[config.mk]
export PLATFORM = ihp-sg13g2
export DESIGN_NAME = pipeline_hazard_ctrl
export DESIGN_NICKNAME = d
export VERILOG_FILES = /design/src/rtl/pipeline_hazard_ctrl.sv
export SDC_FILE = /design/constraint.sdc
export NUM_CORES = 1
export LEC_CHECK = 0
export ABC_AREA = 1
export BUFFER_PORTS_ARGS = -buffer_cell sg13g2_buf_2
export CORE_AREA = 20 20 83 86
export CTS_BUF_LIST = sg13g2_buf_4
export DETAILED_ROUTE_END_ITERATION = 16
export DIE_AREA = 0 0 103 106
export PLACE_DENSITY = 0.57
export REMOVE_ABC_BUFFERS = 1
export SLEW_MARGIN = 0
export SYNTH_ARGS = -nofsm -noshare
export SYNTH_HDL_FRONTEND = slang
export SYNTH_SLANG_ARGS = --single-unit
[constraint.sdc]
create_clock -name clk -period 0.8 [get_ports clk]
set_input_delay 0 -clock clk [delete_from_list [all_inputs] [get_ports clk]]
set_output_delay 0 -clock clk [all_outputs]
set_load 0.1 [all_outputs]
[src/rtl/pipeline_hazard_ctrl.sv]
// Central stall/flush controller for the 5-stage 16-bit pipeline.
// Optional performance counters are built only when HAZARD_PERF_CNT_EN is defined.
module pipeline_hazard_ctrl #(
  parameter int unsigned CNT_W = 16
) (
  input  logic             clk,
  input  logic             reset_n,
  input  logic [1:0]       rs_ID,
  input  logic [1:0]       rt_ID,
  input  logic             use_rs_ID,
  input  logic             use_rt_ID,
  input  logic             is_halted_ID,
  input  logic             d_readM_EX,
  input  logic             RegWrite_EX,
  input  logic [1:0]       write_reg_addr_EX,
  input  logic             mispredict_EX,
  input  logic             i_mem_ready,
  input  logic             d_req_MEM,
  input  logic             d_mem_ready,
  input  logic             is_halted_WB,
  output logic             pc_write,
  output logic             stall_IF_ID,
  output logic             stall_ID_EX,
  output logic             stall_EX_MEM,
  output logic             flush_IF_ID,
  output logic             flush_ID_EX,
  output logic             flush_EX_MEM,
  output logic             bubble_WB,
  output logic             halted,
  output logic [CNT_W-1:0] stall_cycles,
  output logic [CNT_W-1:0] flush_events
);

  localparam logic [1:0] RUN       = 2'd0;
  localparam logic [1:0] DMEM_WAIT = 2'd1;
  localparam logic [1:0] DRAIN     = 2'd2;
  localparam logic [1:0] HALT      = 2'd3;

  logic [1:0] state_q, state_d;
  logic       ret_q, ret_d;  // 1: return to DRAIN after DMEM_WAIT, 0: return to RUN
  logic [1:0] eff_state;
  logic       d_wait;
  logic       load_use;

  assign d_wait   = d_req_MEM && !d_mem_ready;
  assign load_use = d_readM_EX && RegWrite_EX &&
                    ((use_rs_ID && (rs_ID == write_reg_addr_EX)) ||
                     (use_rt_ID && (rt_ID == write_reg_addr_EX)));

  // On release from DMEM_WAIT the lower-priority rules see the return state.
  assign eff_state = (state_q == DMEM_WAIT) ? (ret_q ? DRAIN : RUN) : state_q;

  always_comb begin
    pc_write     = 1'b1;
    stall_IF_ID  = 1'b0;
    stall_ID_EX  = 1'b0;
    stall_EX_MEM = 1'b0;
    flush_IF_ID  = 1'b0;
    flush_ID_EX  = 1'b0;
    flush_EX_MEM = 1'b0;
    bubble_WB    = 1'b0;
    halted       = 1'b0;
    state_d      = state_q;
    ret_d        = ret_q;

    if (!reset_n) begin
      pc_write = 1'b0;
      state_d  = RUN;
      ret_d    = 1'b0;
    end else if (state_q == HALT) begin
      pc_write     = 1'b0;
      stall_IF_ID  = 1'b1;
      stall_ID_EX  = 1'b1;
      stall_EX_MEM = 1'b1;
      bubble_WB    = 1'b1;
      halted       = 1'b1;
    end else if (d_wait) begin
      pc_write     = 1'b0;
      stall_IF_ID  = 1'b1;
      stall_ID_EX  = 1'b1;
      stall_EX_MEM = 1'b1;
      bubble_WB    = 1'b1;
      state_d      = DMEM_WAIT;
      if (state_q != DMEM_WAIT) ret_d = (state_q == DRAIN);
    end else if (mispredict_EX) begin
      // Any pending HLT was on the wrong path, so drain is abandoned.
      flush_IF_ID = 1'b1;
      flush_ID_EX = 1'b1;
      state_d     = RUN;
    end else if (eff_state == DRAIN) begin
      pc_write    = 1'b0;
      flush_IF_ID = 1'b1;
      if (is_halted_WB) begin
        state_d = HALT;
        halted  = 1'b1;
      end else begin
        state_d = DRAIN;
      end
    end else begin
      state_d = RUN;
      if (load_use) begin
        pc_write    = 1'b0;
        stall_IF_ID = 1'b1;
        flush_ID_EX = 1'b1;
      end else if (!i_mem_ready) begin
        pc_write    = 1'b0;
        flush_IF_ID = 1'b1;
      end else if (is_halted_ID) begin
        pc_write    = 1'b0;
        flush_IF_ID = 1'b1;
        state_d     = DRAIN;
      end
      if (is_halted_WB) begin
        state_d = HALT;
        halted  = 1'b1;
      end
    end
  end

  always_ff @(posedge clk) begin
    if (!reset_n) begin
      state_q <= RUN;
      ret_q   <= 1'b0;
    end else begin
      state_q <= state_d;
      ret_q   <= ret_d;
    end
  end

`ifdef HAZARD_PERF_CNT_EN
  logic [CNT_W-1:0] stall_cnt_q, flush_cnt_q;
  logic             flush_take;

  assign flush_take = reset_n && (state_q != HALT) && !d_wait && mispredict_EX;

  always_ff @(posedge clk) begin
    if (!reset_n) begin
      stall_cnt_q <= '0;
      flush_cnt_q <= '0;
    end else begin
      if (!pc_write && (state_q != HALT) && (stall_cnt_q != '1)) begin
        stall_cnt_q <= stall_cnt_q + CNT_W'(1);
      end
      if (flush_take && (flush_cnt_q != '1)) begin
        flush_cnt_q <= flush_cnt_q + CNT_W'(1);
      end
    end
  end

  assign stall_cycles = stall_cnt_q;
  assign flush_events = flush_cnt_q;
`else
  assign stall_cycles = {CNT_W{1'b0}};
  assign flush_events = {CNT_W{1'b0}};
`endif

endmodule

* After elaboration in Yosys (flattened, before gate mapping)
Index checks and enable logic that the tools add are counted.
** Operators by class
- Add/subtract/negate cells :: 0
- Multiply operators :: 0
- Div/mod/pow operators :: 0
- Order comparisons :: 0
- Eq/ne operators :: 7
- Shift operators :: 0
- Mux-type cells :: 44
- Bitwise operators :: 1
- Reductions and logical operators :: 8
** Operators with widths (count)
- 2-to-1 mux 1 bit :: 35
- 2-to-1 mux 2 bit :: 9
- == test 2 bit, second input constant :: 3
- logical AND 1 bit :: 5
- == test 2 bit :: 2
- AND reduction 3 bit :: 1
- == test 2 x 1 -> 1 bit, second input constant :: 1
- != test 2 x 1 -> 1 bit, second input constant :: 1
- zero test 1 bit :: 1
- logical OR 1 bit :: 1
- NOT 1 bit :: 1
** Storage, ports and cells
- Bits in registers :: 3
- Bits in latches :: 0
- RAM bits :: 0
- Bits in read-only memories :: 0
- Input bits :: 18
- Output and inout port bits :: 41
- Logic and storage cells :: 62
- Memories kept :: 0

* Logic depth before layout (Yosys ltp)
Gate-level depths: netlist (run 1).
- Word-level depth :: 10
- Depth in mapped cells :: 8
- Gate-level depth less buffers :: 8

* Worst setup path before layout (run 1)
No wires, ideal clock.
- Path kind :: register to output
- Start point :: register state_q[1]
- End point :: output stall_IF_ID
- Arrival :: 1.550 ns
- Data required time :: 0.800 ns
- Slack :: -0.750 ns
- Cell stages (with the launch flop) :: 5
- Buffers on the path :: 0
- Cell sequence :: dfrbpq_1 -> nand2_1 -> and2_1 -> nor2_1 -> a21o_1
** Between the ends
- Longest elaborated chain between the ends :: 8
- Elaborated cells on any way between the ends :: 9
- Classes of those cells :: eq/ne (3); mux (6)
** Ends and longest elaborated chain
- start: declaration :: RTL line 39 : logic [1:0] state_q, state_d;
- start signal: assignment :: RTL line 125 : state_q <= state_d;
- == test 2 x 1 -> 1 bit :: RTL line 51 : assign eff_state = (state_q == DMEM_WAIT) ? (ret_q ? DRAIN : RUN) : state_q;
- 2-to-1 mux 2 bit :: RTL line 51
- == test 2 bit :: RTL line 90 : end else if (eff_state == DRAIN) begin
- 2-to-1 mux 1 bit :: RTL line 90
- 2-to-1 mux 1 bit :: RTL line 85 : end else if (mispredict_EX) begin
- 2-to-1 mux 1 bit :: RTL line 77 : end else if (d_wait) begin
- 2-to-1 mux 1 bit (*) :: RTL line 70 : end else if (state_q == HALT) begin
- 2-to-1 mux 1 bit (*) :: RTL line 66 : if (!reset_n) begin
- end: declaration :: RTL line 22 : output logic stall_IF_ID,
Every way passes the cells marked *; elsewhere a longest branch is shown, timed or not.

* Final worst setup path (run 1)
Ends and elaborated chain as after synthesis.

==> impl_metrics.ini, run 1 <==
[logic_synthesis]
yosysSeqAreaShare_pct = 18.4
synth_cell_type_count = 17
syn_avg_cell_area_um2 = 9.53
synth_cells = 84
synth_comb_area_leader = buffers and inverters
synth_xor_area_share_pct = 7.26
ys.flop_type = dfrbpq_1
yosys.area_share.simple_pct = 23.4
synth_compound_area_share_pct = 13.4
synth_area_um2 = 800
synth_mux_area_share_pct = 0
ys_ff_latch = 3
ys_warn_count = 1

[detailed_routing]
wl_per_cell_um = 23.7
via_per_inst = 3.98
drt_first_pass_iters = 4
drc_errors = 0
drt_iter0_markers = 43
detail-route-antenna-nets = 0
finalWirelength_mm = 3.01
vias = 506

[global_route]
antenna_found_initial = 0
use_metal3_pct = 5.23
grt_pass1_vias = 534
use_metal4_pct = 0
grt_use_metal2_pct = 11.6
overflow = 0
grt_pass1_wl_mm = 4.32
top_usage_layer = Metal2
grt_use_total_pct = 3.96
grt_max_degree = 5

[sta]
setup_viol = 8
finalWorstSetupSlack_ns = -0.196
maxSlewHeadroom_pct = 94.7
drv_fanout = 0
min_period_over_period_pct = 124
report.final.slew_viol_count = 0
fin_crit_ns = 0.996
fin_skew_ns = 0.00123
final-hold-violation-count = 0
grt_setup_unrepaired = yes
max_freq_mhz = 1000
tightest_slew_ns = 0.133

[clock_tree]
cts_hold_buf = 0
cts_tree = built
cts_buffers = 3
clock_sinks = 3
cts_root_buffer = buf_4
htree_levels = 1
path_clk_slew_ns = 0.03
clock_path_buffers = 2
clock_latency_ns = 0.15

[final_layout]
final_cell_mix = tielo, buf_2, buf_1, nand2_1
layout_commonest_cell = tielo
layout.nets = 146
stdcell_area_mm2 = 0.00152
area_growth_pct = 89.6
diodes = 0
multi_input_area_um2 = 397
fillers = 249
drive_gt1_share_pct = 35.4
register_area_um2 = 152

[placement]
gp_congestion = 0.551
dpl_worst_slack_ns = -0.0553
dp_hpwl_mm = 2.54
placed_area_mm2 = 0.00134
portBuffers = 25

[pwr]
power.leakage_nw = 152
switching_share_pct = 51.0
power.switching_mw = 0.520
combPwrFrac_pct = 59.4
ir_drop_mv = 3.35
seqPwrFrac_pct = 21.8
p_per_area_mw_per_mm2 = 672
clock_power_share_pct = 18.8
cellInternalPower_mw = 0.500

[floorplan]
dieArea_mm2 = 0.0109
taps = 0
die_h_um = 106
core-area_mm2 = 0.00377
pin_count = 59
start_util_pct = 21.2
row_count = 16
die_w_um = 103

[worst_setup_path]
startpoint_type = flop
path_class = reg2out
endpoint_kind = primary output
cp.required_ns = 0.80
cp_max_fo = 3
arrival_ns = 1.00

[hold_path]
holdCritPathClass = in2reg

[run_status]
status = finished with violations
violations = negative setup slack

[flow_run]
maxCapViolCount = 0
## path summary, 6_finish.rpt
path / start / to / slack (ns) / depth (start not counted)
max reg2reg: state_q[0]$_SDFFE_PN0N_ / state_q[1]$_SDFFE_PN0N_ / -0.14 / 10
min: reset_n / ret_q$_SDFFE_PN0P_ / 0.05 / 3
min reg2reg: state_q[1]$_SDFFE_PN0N_ / ret_q$_SDFFE_PN0P_ / 0.33 / 2
max: state_q[1]$_SDFFE_PN0N_ / stall_IF_ID / -0.20 / 6
## metal layers
metal   wire length (µm)  vias to the layer above
Metal1                 -                      278
Metal2              1760                      216
Metal3              1150                       12
Metal4                91                        0
Metal5                 0                        -
## worst max-delay path, cell delays in order, from the launching register on
cell      delay [ns]
dfrbpq_2        0.19
a21o_1          0.13
nand2_2         0.04
nand3_1         0.12
nor2_2          0.09
a21o_1          0.16
buf_16          0.11
## cells by family after synthesis
logic type             Yosys count
flip-flops                       3
XOR/XNOR                         4
AO/OA/AOI/OAI                   11
AND/OR/NAND/NOR                 23
buffers and inverters           41
other                            2
## what timing repair did
| item | CTS | global route |
|---|---|---|
| resized for setup | 13 | 4 |
| setup endpoints to repair | 8 | 9 |
| setup buffers | 7 | 1 |
| pin swaps | 8 | 5 |
## registers in the layout, summed over array words and instances, names as in the netlist
name	flops
ret_q	1
state_q	2
## synth_stat cells, drive strengths merged (2+ instances only)
library cell / instances / area, µm²
nand3: 3 / 27.2
nor2: 4 / 32.7
inv: 6 / 32.7
a21o: 2 / 25.4
xnor2: 4 / 58.1
nand2: 12 / 87.1
buf: 35 / 254
dfrbpq: 3 / 147
a21oi: 8 / 72.6
## stage by stage
step	util, %	setup TNS, ns	instances	power (mW)	hold slack [ns]
3_5_place_dp	35.5	-0.187	116	0.791	0.184
2_1_floorplan	-	-7.51	83	0.643	0.0871
4_1_cts	39.8	-0.926	127	1.01	0.0235
3_3_place_gp	35.5	-0.0735	116	0.788	0.187
6_report	40.2	-1.04	127	1.02	0.0487
5_1_grt	40.2	-1.47	127	1.06	0.0631
## power by group through the flow
stage	clock network [mW]	logic, mW	registers, mW
after floorplan	0	0.424	0.219
after detailed placement	0	0.572	0.219
after CTS	0.196	0.590	0.221
after global placement	0	0.569	0.219
final	0.192	0.605	0.222
after global routing	0.204	0.629	0.223
## cell type report
cell class	instances	share of cell area, %
timing repair buffer	40	41.1
multi-input combinational	38	26.2
tie	36	17.2
sequential	3	10.0
clock buffer	3	2.87
inverter	6	2.15
clock inverter	1	0.359
Power figures use the tool's default switching activity.
==> inputs of run 2 (changes only) <==
--- a/config.mk
+++ b/config.mk
@@ -5,13 +5,13 @@
 export SDC_FILE = /design/constraint.sdc
 export NUM_CORES = 1
 export LEC_CHECK = 0
-export ABC_AREA = 1
+export ABC_AREA = 0
 export BUFFER_PORTS_ARGS = -buffer_cell sg13g2_buf_2
 export CORE_AREA = 20 20 83 86
 export CTS_BUF_LIST = sg13g2_buf_4
 export DETAILED_ROUTE_END_ITERATION = 16
 export DIE_AREA = 0 0 103 106
-export PLACE_DENSITY = 0.57
+export PLACE_DENSITY = 0.58
 export REMOVE_ABC_BUFFERS = 1
 export SLEW_MARGIN = 0
 export SYNTH_ARGS = -nofsm -noshare
==> run 2 against run 1 <==
Net effect: the flow still finishes with violations (negative setup slack); critical path depth unchanged; non-clock buffer count down 7; clock power down 3%; cell count down 5.5%; die area unchanged; worst hold slack worse by 0.023 ns; critical path type unchanged.
==> impl_metrics.ini, run 2 <==
[logic_synthesis]
syn_avg_cell_area_um2 = 9.91
synth_cells = 84
synth_area_leaders = buf_1, dfrbpq_1, a21oi_1
ys_ff_latch = 3
yosys.area.top_type = buf_1
synth_most_common_cell = buf_1
synth_top_area_share_pct = 30.5
ys_warn_count = 1
ys.flop_type = dfrbpq_1
synth_cell_type_count = 22
synth_area_um2 = 833
synth_common_cells = buf_1, nor2_1, a21oi_1, nand2_1
yosysSeqAreaShare_pct = 17.6

[detailed_routing]
wl_per_cell_um = 23.1
drt_first_pass_iters = 4
vias = 483
drt_iter0_markers = 19
finalWirelength_mm = 2.77
drc_errors = 0
detail-route-antenna-nets = 0
via_per_inst = 4.03

[sta]
maxSlewHeadroom_pct = 90.6
min_period_over_period_pct = 123
grt_setup_unrepaired = yes
drv_fanout = 0
fin_crit_ns = 0.985
finalWorstSetupSlack_ns = -0.185
setup_viol = 7
final-hold-violation-count = 0
fin_skew_ns = 0.000557
max_freq_mhz = 1020
report.final.slew_viol_count = 0
tightest_slew_ns = 0.235

[clock_tree]
cts_root_buffer = buf_4
cts_buffers = 3
clock_path_buffers = 2
htree_levels = 1
path_clk_slew_ns = 0.03
cts_tree = built
clock_latency_ns = 0.15
clock_sinks = 3

[final_layout]
reg_top3 = state_q: 2 flops, ret_q: 1 flops
fillers = 256
layout_commonest_cell = tielo
largest_register_ffs = 2
final_util_pct = 39.1
regMostFlops = state_q
drive_gt1_share_pct = 35.0
area_growth_pct = 77.1
final_cell_mix = tielo, buf_2, buf_16, a21oi_1
stdcell_area_mm2 = 0.00148
diodes = 0
layout.nets = 139

[floorplan]
die_w_um = 103
taps = 0
pin_count = 59
die_h_um = 106
start_util_pct = 22.1
core-area_mm2 = 0.00377
row_count = 16
dieArea_mm2 = 0.0109

[run_status]
status = finished with violations
violations = negative setup slack

[worst_setup_path]
cp_max_fo = 4
arrival_ns = 0.98
path_class = reg2out
slowest_delay_ns = 0.20
critical_path_buf_inv_count = 1
endpoint_kind = primary output
crit_chain = nand2b_1 > o21ai_1 > nand2b_1 > o21ai_1 > and2_2 > buf_16
startpoint_type = flop
critPathSlowestCell = dfrbpq_2
cp.required_ns = 0.80
cp_top_family = simple AND/OR/NAND/NOR gates

[global_route]
grt_pass1_vias = 543
grt_pass1_wl_mm = 3.83
grt_use_total_pct = 3.46
overflow = 0
grt_max_degree = 6
antenna_found_initial = 0

[pwr]
ir_drop_mv = 3.46
power.leakage_nw = 154
p_per_area_mw_per_mm2 = 684

[flow_run]
maxCapViolCount = 0

[placement]
dp_hpwl_mm = 2.47
placed_area_mm2 = 0.00129
portBuffers = 25
gp_congestion = 0.614

[hold_path]
holdCritPathClass = in2reg
[run 2: cell count changes after synthesis, sizes merged, moves of 2 or more]
cell,delta
xor2,+2
xnor2,-4
nor2b,+3
nand2b,+2
o21ai,+2
a21oi,-3
inv,-4
nand2,-7
nor2,+2
nor4,+3
a22oi,+2
[run 2: report_power, final]
part	switching, mW	total, mW	internal, mW
logic	0.458	0.601	0.143
clock network	0.0468	0.187	0.140
registers	0.00506	0.220	0.215
total	0.510	1.01	0.498
[run 2: layout make-up]
cell class | count | area [µm²] | area share (%)
clock buffer | 3 | 43.5 | 2.95
clock inverter | 1 | 5.44 | 0.369
inverter | 2 | 10.9 | 0.738
multi-input combinational | 42 | 426 | 28.9
sequential | 3 | 152 | 10.3
tie | 36 | 261 | 17.7
timing repair buffer | 33 | 575 | 39.0
[run 2: repair_timing]
item / in CTS / in global routing
gates resized for setup: 14 / 5
hold buffers: 0 / 0
cloned: 0 / 0
pin swaps: 2 / 4
setup buffers: 2 / 0
setup endpoints to repair: 8 / 8
[run 2: final timing paths]
check        slack [ns]  cells after the start            endpoint                    start
max               -0.18                      6         stall_IF_ID  state_q[0]$_SDFFE_PN0N_
min                0.03                      2  ret_q$_SDFFE_PN0P_                  reset_n
max reg2reg        0.03                      5  ret_q$_SDFFE_PN0P_  state_q[0]$_SDFFE_PN0N_
min reg2reg        0.43                      2  ret_q$_SDFFE_PN0P_  state_q[1]$_SDFFE_PN0N_
[run 2: logic make-up after synthesis]
group	share of synthesized area [%]
multiplexers	2.18
other	1.74
AND/OR/NAND/NOR	30.3
flip-flops	17.6
AO/OA/AOI/OAI	12.8
buffers and inverters	31.8
XOR/XNOR	3.49
[run 2: per-stage QoR]
stage	instances	setup WS [ns]	setup TNS (ns)	power (mW)	hold WS (ns)
after floorplan	83	-1.32	-5.18	0.647	0.0865
after global placement	114	-0.113	-0.423	0.774	0.181
after detailed placement	114	-0.147	-0.520	0.776	0.183
after CTS	120	-0.172	-0.811	0.999	0.0255
after global routing	120	-0.231	-1.34	1.05	0.0264
final	120	-0.185	-0.927	1.01	0.0258
[run 2: routing by layer]
layer	part of all wire [%]	vias up	routed length (µm)	global-route usage (%)
Metal5	0	-	0	0
Metal4	1.1	0	31	0
Metal3	51	8	1420	6.42
Metal2	47	197	1320	7.54
Metal1	-	278	-	-
[run 2: worst reg2reg max path: cells and delay by family, from the launching register on]
family	cells	stage delay, ns
buffers and inverters	2	0.15
DFF	1	0.19
muxes	1	0.17
and+or+nand+nor	2	0.13
